$ cat src/rtl/bn_pkg.sv
// bn_pkg -- shared types and constants for the bits-needed refill controller.
// Rev 1.0
`default_nettype none

package bn_pkg;

  localparam int BYTE_W  = 8;
  localparam int BN_INIT = -8;

  typedef enum logic [1:0] {
    ST_IDLE      = 2'd0,
    ST_RUN       = 2'd1,
    ST_WAIT_BYTE = 2'd2
  } state_e;

endpackage

`default_nettype wire

$ cat src/rtl/bn_step.sv
// bn_step -- combinational step datapath: shift clamp, signed add, sign test, refill counter value.
// Rev 1.0
`default_nettype none

module bn_step
  import bn_pkg::*;
#(
  parameter int CNT_W     = 5,
  parameter int MAX_SHIFT = 8,
  parameter int SHIFT_W   = 4
) (
  input  logic signed [CNT_W-1:0]   i_bits_needed,
  input  logic        [SHIFT_W-1:0] i_shift,
  input  logic        [CNT_W-1:0]   i_pend_pos,
  output logic signed [CNT_W-1:0]   o_sum,
  output logic                      o_sum_ge0,
  output logic                      o_clamped,
  output logic signed [CNT_W-1:0]   o_refill_bn
);

  localparam logic [SHIFT_W-1:0] c_max_shift = SHIFT_W'(MAX_SHIFT);
  localparam logic [CNT_W-1:0]   c_byte_w    = CNT_W'(BYTE_W);

  logic [SHIFT_W-1:0] w_eff_shift;

  assign o_clamped   = (i_shift > c_max_shift);
  assign w_eff_shift = o_clamped ? c_max_shift : i_shift;

  // Shift is zero-extended so it always adds as a non-negative quantity.
  assign o_sum       = i_bits_needed + $signed(CNT_W'(w_eff_shift));
  assign o_sum_ge0   = ~o_sum[CNT_W-1];
  assign o_refill_bn = $signed(i_pend_pos) - $signed(c_byte_w);

endmodule

`default_nettype wire

$ cat src/rtl/bn_refill_ctrl.sv
// bn_refill_ctrl -- tracks bits-needed and requests one bitstream byte when it goes non-negative.
// Rev 1.0. Optional byte counter enabled by defining BN_REFILL_STATS_EN.
`default_nettype none

module bn_refill_ctrl
  import bn_pkg::*;
#(
  parameter int CNT_W     = 5,
  parameter int MAX_SHIFT = 8,
  parameter int SHIFT_W   = 4
) (
  input  logic                      clk,
  input  logic                      rst_n,
  input  logic                      init,
  input  logic                      op_valid,
  output logic                      op_ready,
  input  logic                      op_bypass,
  input  logic        [SHIFT_W-1:0] op_shift,
  input  logic                      byte_valid,
  input  logic        [BYTE_W-1:0]  byte_data,
  output logic                      byte_ready,
  output logic                      refill_valid,
  output logic        [BYTE_W-1:0]  refill_data,
  output logic        [CNT_W-1:0]   refill_pos,
  output logic signed [CNT_W-1:0]   bits_needed,
  output logic                      err,
  output logic        [31:0]        byte_cnt
);

  localparam logic signed [CNT_W-1:0] c_bn_init = CNT_W'(BN_INIT);

  state_e                    r_state;
  logic signed [CNT_W-1:0]   r_bits_needed;
  logic        [CNT_W-1:0]   r_pend_pos;
  logic                      r_refill_valid;
  logic        [BYTE_W-1:0]  r_refill_data;
  logic        [CNT_W-1:0]   r_refill_pos;
  logic                      r_err;

  logic                      w_op_ready;
  logic                      w_byte_ready;
  logic                      w_accept;
  logic                      w_byte_hs;
  logic signed [CNT_W-1:0]   w_sum;
  logic                      w_sum_ge0;
  logic                      w_clamped;
  logic signed [CNT_W-1:0]   w_refill_bn;

  // Both step classes advance the counter identically; the flag is informational only.
  logic                      w_unused_bypass;
  assign w_unused_bypass = op_bypass;

  // init wins over any handshake offered in the same cycle.
  assign w_op_ready   = (r_state == ST_RUN) && !init;
  assign w_byte_ready = (r_state == ST_WAIT_BYTE) && !init;
  assign w_accept     = op_valid & w_op_ready;
  assign w_byte_hs    = byte_valid & w_byte_ready;

  bn_step #(
    .CNT_W     (CNT_W),
    .MAX_SHIFT (MAX_SHIFT),
    .SHIFT_W   (SHIFT_W)
  ) u_step (
    .i_bits_needed (r_bits_needed),
    .i_shift       (op_shift),
    .i_pend_pos    (r_pend_pos),
    .o_sum         (w_sum),
    .o_sum_ge0     (w_sum_ge0),
    .o_clamped     (w_clamped),
    .o_refill_bn   (w_refill_bn)
  );

  always_ff @(posedge clk or negedge rst_n) begin
    if (!rst_n) begin
      r_state        <= ST_IDLE;
      r_bits_needed  <= c_bn_init;
      r_pend_pos     <= '0;
      r_refill_valid <= 1'b0;
      r_refill_data  <= '0;
      r_refill_pos   <= '0;
      r_err          <= 1'b0;
    end else begin
      r_refill_valid <= 1'b0;
      if (init) begin
        r_state       <= ST_RUN;
        r_bits_needed <= c_bn_init;
        r_err         <= 1'b0;
      end else begin
        case (r_state)
          ST_RUN: begin
            if (w_accept) begin
              if (w_clamped) begin
                r_err <= 1'b1;
              end
              if (w_sum_ge0) begin
                r_pend_pos <= w_sum;
                r_state    <= ST_WAIT_BYTE;
              end else begin
                r_bits_needed <= w_sum;
              end
            end
          end
          ST_WAIT_BYTE: begin
            if (w_byte_hs) begin
              r_refill_valid <= 1'b1;
              r_refill_data  <= byte_data;
              r_refill_pos   <= r_pend_pos;
              r_bits_needed  <= w_refill_bn;
              r_state        <= ST_RUN;
            end
          end
          default: begin
          end
        endcase
      end
    end
  end

`ifdef BN_REFILL_STATS_EN
  logic [31:0] r_byte_cnt;

  always_ff @(posedge clk or negedge rst_n) begin
    if (!rst_n) begin
      r_byte_cnt <= '0;
    end else if (init) begin
      r_byte_cnt <= '0;
    end else if (w_byte_hs) begin
      r_byte_cnt <= r_byte_cnt + 32'd1;
    end
  end

  assign byte_cnt = r_byte_cnt;
`else
  assign byte_cnt = '0;
`endif

  assign op_ready     = w_op_ready;
  assign byte_ready   = w_byte_ready;
  assign refill_valid = r_refill_valid;
  assign refill_data  = r_refill_data;
  assign refill_pos   = r_refill_pos;
  assign bits_needed  = r_bits_needed;
  assign err          = r_err;

endmodule

`default_nettype wire

$ cat config.mk
export PLATFORM = ihp-sg13g2
export DESIGN_NAME = bn_refill_ctrl
export DESIGN_NICKNAME = d
export VERILOG_FILES = /design/src/rtl/bn_pkg.sv /design/src/rtl/bn_step.sv /design/src/rtl/bn_refill_ctrl.sv
export SDC_FILE = /design/constraint.sdc
export NUM_CORES = 1
export LEC_CHECK = 0
export BUFFER_PORTS_ARGS = -buffer_cell sg13g2_buf_2
export CAP_MARGIN = 40
export CORE_UTILIZATION = 45
export DETAILED_ROUTE_END_ITERATION = 6
export PLACE_DENSITY = 0.78
export SYNTH_ARGS = -nofsm -noshare
export SYNTH_HDL_FRONTEND = slang
export SYNTH_HIERARCHICAL = 1
export SYNTH_SLANG_ARGS = --single-unit
export TNS_END_PERCENT = 20
$ cat constraint.sdc
create_clock -name clk -period 1.4 [get_ports clk]
set_clock_uncertainty 0.05 [all_clocks]
set_input_delay 0.28 -clock clk [delete_from_list [all_inputs] [get_ports clk]]
set_output_delay 0.28 -clock clk [all_outputs]
set_load 0.01 [all_outputs]
$ cat ihp-sg13g2_excerpts/config.mk
# From ihp-sg13g2/config.mk (excerpt)
# The design's config.mk overrides what is set with ?=.
export DONT_USE_CELLS += \
sg13g2_lgcp_1 \
sg13g2_sighold \
sg13g2_slgcp_1 \
sg13g2_dfrbp_2
export IO_PLACER_V ?= Metal2
export IO_PLACER_H ?= Metal3
export MIN_ROUTING_LAYER    ?= Metal2
export MAX_ROUTING_LAYER    ?= Metal5
$ cat ihp-sg13g2_excerpts/tech.lef
# From ihp-sg13g2/lef/sg13g2_tech.lef (excerpt)
LAYER Metal2
  TYPE ROUTING ;
  DIRECTION VERTICAL ;
  PITCH 0.48 ;
  WIDTH 0.20 ;
END Metal2
LAYER Metal3
  TYPE ROUTING ;
  DIRECTION HORIZONTAL ;
  PITCH 0.42 ;
  WIDTH 0.20 ;
END Metal3
LAYER Metal4
  TYPE ROUTING ;
  DIRECTION VERTICAL ;
  PITCH 0.48 ;
  WIDTH 0.20 ;
END Metal4
LAYER Metal5
  TYPE ROUTING ;
  DIRECTION HORIZONTAL ;
  PITCH 0.42 ;
  WIDTH 0.20 ;
END Metal5
# From ihp-sg13g2/lef/sg13g2_stdcell.lef (excerpt)
SITE CoreSite
  CLASS CORE ;
  SIZE 0.48 BY 3.78 ;
END CoreSite
$ cat ihp-sg13g2_excerpts/setRC.tcl
# From ihp-sg13g2/setRC.tcl (excerpt)
# kohm/um and pF/um, for estimates until the routed wires are extracted.
set_layer_rc -layer Metal2 -resistance 2.53519E-03 -capacitance 1.69121E-04
set_layer_rc -layer Metal3 -resistance 1.54329E-03 -capacitance 1.82832E-04
set_layer_rc -layer Metal4 -resistance 6.31424E-04 -capacitance 1.66454E-04
set_layer_rc -layer Metal5 -resistance 6.84051E-04 -capacitance 8.57431E-05
set_wire_rc -signal -resistance 2.07259E-03 -capacitance 1.73072E-04
set_wire_rc -clock -resistance 2.48603E-03 -capacitance 1.44812E-04
$ cat ihp-sg13g2_excerpts/cells.lib
/* An excerpt, not the whole library; the values are those that the flow read. Cells: for some kinds
   of gate, the type with the most instances after synthesis (run 1). Some cells of the worst setup
   path after synthesis (run 1) are included. Delay tables are given for some arcs of that path, cut
   to the rows and columns near its slews and loads. Where several tables fit an arc's edges, the
   slowest sets its delay; tables that set no delay on this path are left out. Further tables are
   examples, with their first few index points only. Everything else is left out. */
/* ihp-sg13g2/lib/sg13g2_stdcell_typ_1p20V_25C.lib */
library (sg13g2_stdcell_typ_1p20V_25C) {
  delay_model : table_lookup;
  capacitive_load_unit (1,pf);
  leakage_power_unit : "1pW";
  time_unit : "1ns";
  voltage_unit : "1V";
  nom_temperature : 25;
  nom_voltage : 1.2;
  operating_conditions (sg13g2_stdcell_typ_1p20V_25C) {
    process : 1;
    temperature : 25;
    voltage : 1.2;
  }
  lu_table_template (TIMING_DELAY_7x7ds1) {
    variable_1 : input_net_transition;
    variable_2 : total_output_net_capacitance;
  }
  power_lut_template (passive_POWER_7x1ds1) {
    variable_1 : input_transition_time;
  }
  cell (sg13g2_a21o_2) {
    area : 14.5152;
    pin (X) {
      direction : "output";
      function : "((A1*A2)+B1)";
      timing () {
        related_pin : "A1";
        timing_sense : positive_unate;
        timing_type : combinational;
        when : "!B1";
        cell_rise (TIMING_DELAY_7x7ds1) {
          index_1 ("0.0186, 0.0966");
          index_2 ("0.001, 0.0468");
          values ( \
            "0.086373, 0.163742", \
            "0.124011, 0.201969" \
          );
        }
      }
    }
    pin (A1) {
      direction : "input";
      capacitance : 0.00289873;
    }
    pin (A2) {
      direction : "input";
      capacitance : 0.00289238;
    }
    pin (B1) {
      direction : "input";
      capacitance : 0.00274853;
    }
  }
  cell (sg13g2_a221oi_1) {
    area : 14.5152;
    pin (Y) {
      direction : "output";
      function : "!((A1*A2)+(B1*B2)+C1)";
      timing () {
        related_pin : "A2";
        timing_sense : negative_unate;
        timing_type : combinational;
        when : "(A1 * B1 * !B2 * !C1)";
        cell_rise (TIMING_DELAY_7x7ds1) {
          index_1 ("0.0186, 0.0966, 0.174");
          index_2 ("0.001, 0.0234");
          values ( \
            "0.118621, 0.318279", \
            "0.148888, 0.349803", \
            "0.16945, 0.373222" \
          );
        }
      }
    }
    pin (A1) {
      direction : "input";
      capacitance : 0.00296655;
    }
    pin (A2) {
      direction : "input";
      capacitance : 0.00300247;
    }
    pin (B1) {
      direction : "input";
      capacitance : 0.00292453;
    }
    pin (B2) {
      direction : "input";
      capacitance : 0.00302059;
    }
    pin (C1) {
      direction : "input";
      capacitance : 0.0028559;
    }
  }
  cell (sg13g2_buf_1) {
    area : 7.2576;
    cell_leakage_power : 110.317;
    pin (X) {
      direction : "output";
      function : "A";
    }
    pin (A) {
      direction : "input";
      capacitance : 0.00226339;
    }
  }
  cell (sg13g2_buf_2) {
    area : 9.072;
    pin (X) {
      direction : "output";
      function : "A";
      timing () {
        related_pin : "A";
        timing_sense : positive_unate;
        timing_type : combinational;
        cell_rise (TIMING_DELAY_7x7ds1) {
          index_1 ("0.0966, 0.174, 0.3294");
          index_2 ("0.001, 0.0468, 0.078");
          values ( \
            "0.0935084, 0.164723, 0.20844", \
            "0.117733, 0.190429, 0.234213", \
            "0.152792, 0.229717, 0.272788" \
          );
        }
      }
    }
    pin (A) {
      direction : "input";
      capacitance : 0.00261926;
    }
  }
  cell (sg13g2_dfrbpq_1) {
    area : 48.9888;
    cell_leakage_power : 510.516;
    pin (Q) {
      direction : "output";
      function : "IQ";
    }
    pin (CLK) {
      direction : "input";
      capacitance : 0.00276968;
      internal_power () {
        rise_power (passive_POWER_7x1ds1) {
          index_1 ("0.0186, 0.0966, 0.174");
          values ( \
            "0.0110468, 0.0106605, 0.0106869" \
          );
        }
      }
    }
    pin (D) {
      direction : "input";
      capacitance : 0.00141962;
    }
    pin (RESET_B) {
      direction : "input";
      capacitance : 0.00508666;
    }
    ff (IQ,IQN) {
      clear : "RESET_B'";
      clocked_on : "CLK";
      next_state : "D";
    }
  }
  cell (sg13g2_mux2_1) {
    area : 18.144;
    cell_leakage_power : 246.339;
    pin (X) {
      direction : "output";
      function : "(!S*A0)+(S*A1)";
      timing () {
        related_pin : "S";
        timing_sense : negative_unate;
        timing_type : combinational;
        when : "(A0 * !A1)";
        cell_fall (TIMING_DELAY_7x7ds1) {
          index_1 ("0.0186, 0.0966");
          index_2 ("0.001, 0.0234");
          values ( \
            "0.138607, 0.204684", \
            "0.171992, 0.237997" \
          );
        }
      }
    }
    pin (A0) {
      direction : "input";
      capacitance : 0.00278055;
    }
    pin (A1) {
      direction : "input";
      capacitance : 0.00288461;
    }
    pin (S) {
      direction : "input";
      capacitance : 0.00505031;
    }
  }
  cell (sg13g2_nand2_1) {
    area : 7.2576;
    cell_leakage_power : 81.2456;
    pin (Y) {
      direction : "output";
      function : "!(A*B)";
    }
    pin (A) {
      direction : "input";
      capacitance : 0.00288593;
    }
    pin (B) {
      direction : "input";
      capacitance : 0.00297812;
    }
  }
  cell (sg13g2_nand2_2) {
    area : 10.8864;
    pin (Y) {
      direction : "output";
      function : "!(A*B)";
      timing () {
        related_pin : "B";
        timing_sense : negative_unate;
        timing_type : combinational;
        cell_fall (TIMING_DELAY_7x7ds1) {
          index_1 ("0.0186, 0.0966, 0.174");
          index_2 ("0.001, 0.0468");
          values ( \
            "0.0335398, 0.133185", \
            "0.0573555, 0.170153", \
            "0.0707263, 0.201703" \
          );
        }
      }
    }
    pin (A) {
      direction : "input";
      capacitance : 0.00559162;
    }
    pin (B) {
      direction : "input";
      capacitance : 0.00571313;
    }
  }
  cell (sg13g2_nor2b_1) {
    area : 9.072;
    pin (Y) {
      direction : "output";
      function : "!(A+!B_N)";
      timing () {
        related_pin : "A";
        timing_sense : negative_unate;
        timing_type : combinational;
        cell_fall (TIMING_DELAY_7x7ds1) {
          index_1 ("0.0966, 0.174, 0.3294");
          index_2 ("0.001, 0.0234");
          values ( \
            "0.0430792, 0.119788", \
            "0.0544813, 0.15415", \
            "0.0687593, 0.205549" \
          );
        }
      }
    }
    pin (A) {
      direction : "input";
      capacitance : 0.00292348;
    }
    pin (B_N) {
      direction : "input";
      capacitance : 0.00226593;
    }
  }
  cell (sg13g2_xnor2_1) {
    area : 14.5152;
    pin (Y) {
      direction : "output";
      function : "!(A^B)";
      timing () {
        related_pin : "B";
        timing_sense : non_unate;
        timing_type : combinational;
        cell_rise (TIMING_DELAY_7x7ds1) {
          index_1 ("0.174, 0.3294, 0.6408");
          index_2 ("0.001, 0.0234");
          values ( \
            "0.0931871, 0.250497", \
            "0.117208, 0.310498", \
            "0.149833, 0.402467" \
          );
        }
      }
    }
    pin (A) {
      direction : "input";
      capacitance : 0.00562179;
    }
    pin (B) {
      direction : "input";
      capacitance : 0.00508831;
    }
  }
}
## Cells and area after synthesis (run 1), for the excerpt's cell types

Instances and area:

| library cell | count | area of all instances (sq um) |
|---|---|---|
| buf_1 | 36 | 261.3 |
| dfrbpq_1 | 27 | 1322.7 |
| mux2_1 | 25 | 453.6 |
| nand2_1 | 10 | 72.6 |
| nor2b_1 | 7 | 63.5 |
| xnor2_1 | 4 | 58.1 |
| a221oi_1 | 2 | 29.0 |
| a21o_2 | 1 | 14.5 |
| nand2_2 | 1 | 10.9 |
| buf_2 | 1 | 9.1 |
| types not in the excerpt (19) | 49 | 500.8 |
| total | 163 | 2796.0 |

## Cell delays on the worst setup path before layout (run 1)

OpenSTA, ideal clock, no wires.

| start of the path | value |
|---|---|
| path kind | input to register |
| input arrival | 0.2800 ns |

Arcs:

| library cell | timing arc | edges | slew at the input (ns) | fanout | load (pF) | arc delay (ns) | output arrival (ns) |
|---|---|---|---|---|---|---|---|
| a21o_2 | A1 to X | rise to rise | 0.0000 | 2 | 0.0090 | 0.0910 | 0.3710 |
| nand2_2 | B to Y | rise to fall | 0.0382 | 1 | 0.0030 | 0.0439 | 0.4149 |
| a221oi_1 | B2 to Y | fall to rise | 0.0234 | 3 | 0.0133 | 0.2190 | 0.6339 |
| xnor2_1 | B to Y | rise to rise | 0.2334 | 3 | 0.0092 | 0.1650 | 0.7988 |
| nor2b_1 | A to Y | rise to fall | 0.1370 | 1 | 0.0030 | 0.0568 | 0.8556 |
| a221oi_1 | A2 to Y | fall to rise | 0.0384 | 1 | 0.0027 | 0.1412 | 0.9968 |
| buf_2 | A to X | rise to rise | 0.1052 | 7 | 0.0270 | 0.1367 | 1.1335 |
| mux2_1 | S to X | rise to fall | 0.0677 | 1 | 0.0014 | 0.1609 | 1.2944 |

| at the end point | value |
|---|---|
| data arrival time | 1.2944 ns |
| required time | 1.2278 ns |
| slack | -0.0666 ns |

==> flow_summary.ini, run 1 <==
[clock_network]
clkSinkCount = 27
cts_tree = built
numCtsBuffers = 5
h-tree-depth = 2
clock_latency_ps = 200
cts_root_buffer = buf_4
clockBufferDepth = 2
clk_pin_slew_ps = 50

[floorplan]
tap_cells = 0
placementRows = 20
start_util_pct = 47.3
dieArea_sq_mm = 0.0130
pin_count = 72
die_h_um = 114
die_w_um = 114
core_sq_mm = 0.00591

[placement]
dpl.hpwl_um = 4390
gp_congestion = 0.528
port_buffers = 38

[power]
powerDensity_mw_per_mm2 = 868
power.total_w = 0.00296
vdd_drop_max_mv = 6.69
leakage_nw = 173

[finish]
final_layout_size_suffix_gt1_share_pct = 25.2
nNetsFinal = 253
diodes = 0
areaGrowthSynthToFinish_pct = 22.1
filler_cell_count = 341

[logic_synthesis]
synth_largest_area_cell = dfrbpq_1
synth-seq-cells = 27
netlist_area_sq_mm = 0.00280
yosys_warnings = 4
syn_inst = 163
synthTopCellsByArea = dfrbpq_1 (47%), mux2_1 (16%), buf_1 (9.3%)
synth_common_cells = buf_1 (36), dfrbpq_1 (27), mux2_1 (25), nand2_1 (10)
seq_area_frac_synth_pct = 47.3
synthDistinctLibCells = 29
synthFlopType = dfrbpq_1
yosysMostFrequentCell = buf_1
synth_comb_area_leader = multiplexers
synth_top_area_share_pct = 47.3
synth_xor_area_share_pct = 3.11
synth_compound_area_share_pct = 6.88
syn_avg_cell_area_sq_um = 17.2
muxShareOfSynthArea_pct = 16.2
synth-simple-area-share_pct = 12.7

[detailed_routing]
drt-initial-drc-count = 50
routed_wl_um = 5410
vias = 1144
dr.pass1.iters = 4
drc_errors = 0
via_per_inst = 4.89
wl_per_cell_um = 23.1
ant_nets = 0

[critical_path]
crit_chain = and3_1, buf_1, buf_1, buf_1, buf_1, buf_1, buf_1, a21oi_2, mux2_1, o21ai_1, nand2_1, a21oi_1, mux2_1
path_max_fanout = 3
startpoint_type = flop
end_kind = flop
path_buf_inv = 6
critical_path_required_ps = 1430
slowest_delay_ps = 200
worst_path_most_repeated_cell = buf_1
criticalPathCategory = flop to flop
worstPathArrival_ps = 1480
crit_family = buffers and inverters
slowest_stage = dfrbpq_2

[timing]
finalCritPeriodShare_pct = 103
drv_slew = 0
slew_headroom_pct = 90.4
grt_setup_unrepaired = true
fin_tns_setup_ps = -371
worst_pin_slew_ps = 240
setup_ws_ps = -46.5
finalSetupViolations = 10
finalHoldViolCount = 0
whs_ps = 226
fanout_violations = 0
fin_crit_ps = 1450
fmax_mhz = 691

[global_routing]
grt_pass1_vias = 1226
grt_pass1_wl_um = 8110
grt_max_degree = 9
grtUsageTotal_pct = 5.72
overflow = 0
antenna_found_initial = 0

[run_status]
violations = setup timing
status = finished, violations left

[min_path]
worst_hold_path_type = input port to flop

[job]
drv_cap = 0
==> report_power, final <==
part           total (W)  internal, W  switching, W
sequential       0.00161      0.00148      0.000133
clock           0.000292     0.000134      0.000158
combinational    0.00106     0.000580      0.000477
total            0.00296      0.00219      0.000768
==> layout by cell type (no fill, tap or decap), types with 3 or more instances in the layout <==
cell	count
buf_2	39
tielo	32
buf_1	32
mux2_1	25
dfrbpq_1	25
nand2_1	9
inv_1	8
a21oi_1	6
nor2b_1	6
buf_4	6
nor2_1	5
o21ai_1	5
and2_1	4
xnor2_1	4
nor3_2	3
nand3_1	3
==> area by class of cell <==
type / instances / area (sq um) / area share, %
multi-input cells: 89 / 1120 / 32.7
flip-flops and latches: 27 / 1330 / 38.8
tie cells: 32 / 232 / 6.80
clock buffers: 5 / 72.6 / 2.13
repair buffers: 73 / 624 / 18.3
clock inverters: 1 / 5.44 / 0.159
inverters: 7 / 38.1 / 1.12
==> registers in the layout, summed over array words and instances (netlist names) <==
name,count
bits_needed,5
err,1
r_pend_pos,5
r_state,2
refill_data,8
refill_pos,5
refill_valid,1
==> cells by family (layout without fill, tap and decap cells) <==
| logic type | Yosys count | count (layout) |
|---|---|---|
| xor+xnor | 6 | 6 |
| buf+inv | 46 | 86 |
| simple gates | 40 | 40 |
| compound gates | 18 | 18 |
| mux | 25 | 25 |
| flops | 27 | 27 |
| other cells | 1 | 32 |
==> metal layers <==
layer	global-route usage, %	part of all wire [%]	routed length, um
Metal3	9.53	45	2460
Metal4	0	0.74	40
Metal2	13.8	54	2910
Metal5	0	0	0
==> per-stage QoR <==
stage	std cells	cell area [sq um]	utilization (%)	worst slack, ps
3_5_place_dp	220	3240	54.8	-211
6_report	234	3410	57.7	-46.5
5_1_grt	234	3410	57.7	-141
4_1_cts	229	3350	56.7	-26.5
2_1_floorplan	194	3020	-	-57.6
3_3_place_gp	220	3240	54.8	-167
==> worst paths after layout <==
check	startpoint	endpoint	slack (ps)	depth (start not counted)
max	bits_needed[0]$_DFFE_PN0P_	bits_needed[2]$_DFFE_PN0P_	-50	13
min	byte_data[4]	refill_data[4]$_DFFE_PN0P_	230	2
max reg2reg	bits_needed[0]$_DFFE_PN0P_	bits_needed[2]$_DFFE_PN0P_	-50	13
min reg2reg	err$_DFFE_PN0P_	err$_DFFE_PN0P_	250	2
max in group asynchronous	rst_n	r_pend_pos[4]$_DFFE_PN0P_	750	2
min in group asynchronous	rst_n	bits_needed[1]$_DFFE_PN0P_	260	1
==> repair_timing <==
action	4_1_cts	5_1_grt
pin swaps	6	6
hold buffers	0	0
setup endpoints to repair	10	11
setup buffers	4	6
cloned	0	0
resized for setup	4	5
Note: power is estimated with default switching activity, not from simulation.
==> run 2, diff against run 1 <==
CORE_UTILIZATION = 27   (was 45)
PLACE_DENSITY = unset   (was 0.78)
==> flow_summary.ini, run 2 (synthesis results as in run 1) <==
[floorplan]
placementRows = 26
die_w_um = 137
pin_count = 72
die_h_um = 137
core_sq_mm = 0.00995
dieArea_sq_mm = 0.0187
start_util_pct = 28.1
tap_cells = 0

[clock_network]
clk_pin_slew_ps = 50
cts_root_buffer = buf_4
cts_tree = built
h-tree-depth = 2
clock_latency_ps = 190
numCtsBuffers = 5
holdBufCountCts = 0
clockBufferDepth = 2
clkSinkCount = 27

[finish]
final_layout_size_suffix_gt1_share_pct = 24.7
diodes = 0
areaGrowthSynthToFinish_pct = 19.3
largest_register_ffs = 8
final_cell_mix = buf_2 (42), tielo (32), dfrbpq_1 (26)
nNetsFinal = 246
final_common_cell = buf_2

[detailed_routing]
via_per_inst = 5.05
dr.pass1.iters = 4
ant_nets = 0
vias = 1147
drc_errors = 0
routed_wl_um = 5300
drt-initial-drc-count = 35
wl_per_cell_um = 23.4

[timing]
grt_setup_unrepaired = true
slew_headroom_pct = 91.2
finalHoldViolCount = 0
worst_pin_slew_ps = 221
setup_ws_ps = -25.1
fin_crit_ps = 1430
fanout_violations = 0
drv_slew = 0
fmax_mhz = 702
whs_ps = 197
finalCritPeriodShare_pct = 102
fin_tns_setup_ps = -171
finalSetupViolations = 10

[global_routing]
overflow = 0
grt_pass1_vias = 1256
grt_pass1_wl_um = 7860
grtUsageTotal_pct = 3.81
antenna_found_initial = 0
grt_max_degree = 9

[job]
drv_cap = 0

[placement]
port_buffers = 38
dpl.hpwl_um = 4460
gp_congestion = 0.521

[power]
leakage_nw = 426
vdd_drop_max_mv = 4.64
powerDensity_mw_per_mm2 = 876

[run_status]
status = finished, violations left
violations = setup timing

[critical_path]
startpoint_type = flop
critical_path_required_ps = 1430
path_max_fanout = 7
worstPathArrival_ps = 1460
end_kind = flop
criticalPathCategory = flop to flop
r2r_slack_ps = -30

[min_path]
worst_hold_path_type = input port to flop
==> run 2: path summary, 6_finish.rpt <==
kind                       depth (start not counted)                         end                  startpoint
setup reg to reg                                   9  bits_needed[2]$_DFFE_PN0P_  bits_needed[0]$_DFFE_PN0P_
hold reg to reg                                    2             err$_DFFE_PN0P_             err$_DFFE_PN0P_
setup / recovery                                   9  bits_needed[2]$_DFFE_PN0P_  bits_needed[0]$_DFFE_PN0P_
hold / removal                                     2             err$_DFFE_PN0P_                        init
max in group asynchronous                          2      r_state[0]$_DFFE_PN0P_                       rst_n
min in group asynchronous                          1   r_pend_pos[0]$_DFFE_PN0P_                       rst_n
==> run 2: critical path: stages, from the launching register on <==
cell and delay (ps):
dfrbpq_2 200, a21o_2 110, nand2_2 50, a221oi_1 160, buf_2 120, xnor2_1 100
nor2b_1 60, a221oi_1 130, buf_2 150, mux2_1 180
==> run 2: stage by stage <==
step | worst slack, ps | cell area (sq um) | instances | total power [W] | utilization [%]
after global routing | -144 | 3340 | 227 | 0.00310 | 33.5
final | -25.1 | 3340 | 227 | 0.00292 | 33.5
after detailed placement | -224 | 3230 | 218 | 0.00262 | 32.4
after global placement | -213 | 3230 | 218 | 0.00259 | 32.4
after floorplan | -57.6 | 3020 | 194 | 0.00222 | -
after CTS | -27.9 | 3340 | 227 | 0.00295 | 33.5
==> run 2: power breakdown <==
part	internal (W)	total (W)	switching (W)
clock network	0.000134	0.000293	0.000159
logic	0.000560	0.00103	0.000467
registers	0.00148	0.00160	0.000126
total	0.00217	0.00292	0.000751
==> run 2: layout make-up <==
class | count | area, sq um
clock buffers | 5 | 72.6
clock inverters | 1 | 5.44
fillers | 665 | 6620
inverters | 7 | 38.1
multi-input cells | 89 | 1090
flip-flops and latches | 27 | 1320
tie cells | 32 | 232
repair buffers | 66 | 572
==> run 2: routing by layer <==
layer | GRT usage (%) | routed length (um) | vias up
Metal1 | - | - | 625
Metal2 | 9.13 | 2700 | 510
Metal3 | 6.41 | 2560 | 12
Metal4 | 0 | 43 | 0
Metal5 | 0 | 0 | -
==> run 2: repair_timing <==
item                       CTS  global route
pin swaps                    6             1
resized for setup            3             0
setup buffers                3             0
setup endpoints to repair   10            12
hold endpoints to repair     0             0
==> run 3, diff against run 2 <==
CELL_PAD_IN_SITES_DETAIL_PLACEMENT = 2   (was unset)
CELL_PAD_IN_SITES_GLOBAL_PLACEMENT = 2   (was unset)
PLACE_DENSITY_LB_ADDON = 0.1   (was unset)
==> flow_summary.ini, run 3 (synthesis results as in run 1) <==
[critical_path]
end_kind = flop
slowest_delay_ps = 200
worstPathArrival_ps = 1460
worst_path_most_repeated_cell = a221oi_1
crit_family = compound AO/OA/AOI/OAI gates
slowest_stage = dfrbpq_2
critical_path_required_ps = 1430
path_max_fanout = 7
crit_chain = a21o_2, nand2_2, a221oi_1, xnor2_1, nor2b_1, a221oi_1, buf_2, mux2_1
criticalPathCategory = flop to flop
path_buf_inv = 1
timing.rr.end = bits_needed[2]$_DFFE_PN0P_
worstRegToRegCells = 8
r2r_slack_ps = -30
startpoint_type = flop
rr_startpoint = bits_needed[0]$_DFFE_PN0P_
cp-startpoint = bits_needed[0]$_DFFE_PN0P_

[floorplan]
core_sq_mm = 0.00995
start_util_pct = 28.1
die_w_um = 137
pin_count = 72
die_h_um = 137
tap_cells = 0
dieArea_sq_mm = 0.0187
placementRows = 26

[timing]
drv_slew = 0
finalHoldViolCount = 0
grt_setup_unrepaired = true
slew_headroom_pct = 89.7
fmax_mhz = 698
setup_ws_ps = -32.6
fin_crit_ps = 1430
whs_ps = 225
worst_pin_slew_ps = 259
finalCritPeriodShare_pct = 102
fanout_violations = 0
fin_tns_setup_ps = -225
finalSetupViolations = 11

[finish]
final_layout_size_suffix_gt1_share_pct = 23.8
final_common_cell = buf_2
diodes = 0
fin_cells = 231
largest_register_ffs = 8
nNetsFinal = 250
final_cell_mix = buf_2 (39), tielo (32), buf_1 (29)
final_cell_area_sq_mm = 0.00338
areaGrowthSynthToFinish_pct = 20.8

[clock_network]
h-tree-depth = 2
clockBufferDepth = 2
clkSinkCount = 27
holdBufCountCts = 0
cts_tree = built
clk_pin_slew_ps = 50
clock_latency_ps = 200
numCtsBuffers = 5
cts_root_buffer = buf_4

[power]
vdd_drop_max_mv = 10.5
power.total_w = 0.00297
power_frac_comb_pct = 35.9
clkPwrFrac_pct = 10.0
netSwitchingPower_w = 0.000779
p_int_w = 0.00219
share_seq_of_total_power_pct = 54.1
p_sw_share_pct = 26.2
leakage_nw = 416
powerDensity_mw_per_mm2 = 879

[detailed_routing]
wl_per_cell_um = 27.2
routed_wl_um = 6290
route.metal3.wl_um = 2760
wl_metal2_um = 3530
vias = 1150
ant_nets = 0
wl_metal4_um = 0
drt-initial-drc-count = 24
dr.pass1.iters = 4
drc_errors = 0
via_per_inst = 4.98

[global_routing]
grtUsageTotal_pct = 4.66
grt_pass1_wl_um = 9450
grt_max_degree = 9
overflow = 0
grt_pass1_vias = 1343
antenna_found_initial = 0

[min_path]
worst_hold_path_type = input port to flop
holdPathEnd = refill_data[5]$_DFFE_PN0P_
holdPathStages = 2
min-delay-start = byte_data[5]

[job]
drv_cap = 0

[placement]
numPlacedInstances = 219
port_buffers = 38
dpl.hpwl_um = 5330
gp_congestion = 0.556
place_area_sq_mm = 0.00325

[run_status]
violations = setup timing
status = finished, violations left
run 3: area by class of cell:
| cell class | count | area, sq um |
|---|---|---|
| fillers | 720 | 6580 |
| flip-flops and latches | 27 | 1330 |
| multi-input cells | 89 | 1090 |
| repair buffers | 70 | 611 |
| tie cells | 32 | 232 |
| clock buffers | 5 | 72.6 |
| inverters | 7 | 38.1 |
| clock inverters | 1 | 5.44 |
run 3: power groups by stage:
stage	clock, W	combinational [W]	sequential (W)
2_1_floorplan	0	0.000572	0.00165
5_1_grt	0.000338	0.00119	0.00164
4_1_cts	0.000310	0.00108	0.00161
3_5_place_dp	0	0.00103	0.00162
6_report	0.000295	0.00107	0.00161
3_3_place_gp	0	0.000998	0.00161
run 3: worst reg2reg max path, stage delays in order (launching register included):
cell and delay [ps]:
dfrbpq_2 200, a21o_2 120, nand2_2 50, a221oi_1 190
xnor2_1 170, nor2b_1 60, a221oi_1 140, buf_2 160
mux2_1 170
run 3: metal layers:
metal   part of all wire, %  GRT usage, %  vias up
Metal5                    0             0        -
Metal4                    0             0        0
Metal3                   44          7.36        0
Metal2                   56          11.8      517
Metal1                    -             -      633
run 3: what timing repair did:
item / 4_1_cts / 5_1_grt
setup endpoints to repair: 10 / 12
setup buffers: 6 / 0
pin swaps: 2 / 3
gates resized for setup: 2 / 1
run 3: worst max path at each step:
stage,cells past startpoint,end,slack [ps]
detailed placement,9,bits_needed[1]$_DFFE_PN0P_,-220
global placement,9,bits_needed[1]$_DFFE_PN0P_,-180
CTS,8,bits_needed[0]$_DFFE_PN0P_,-50
global route,8,bits_needed[2]$_DFFE_PN0P_,-180
floorplan,8,bits_needed[2]$_DFFE_PN0P_,-60
finish,8,bits_needed[2]$_DFFE_PN0P_,-30
run 3: per-stage QoR:
step	util [%]	setup slack (ps)
floorplan	-	-57.6
global placement	32.6	-183
detailed placement	32.6	-222
CTS	33.9	-45.6
global route	33.9	-179
finish	33.9	-32.6
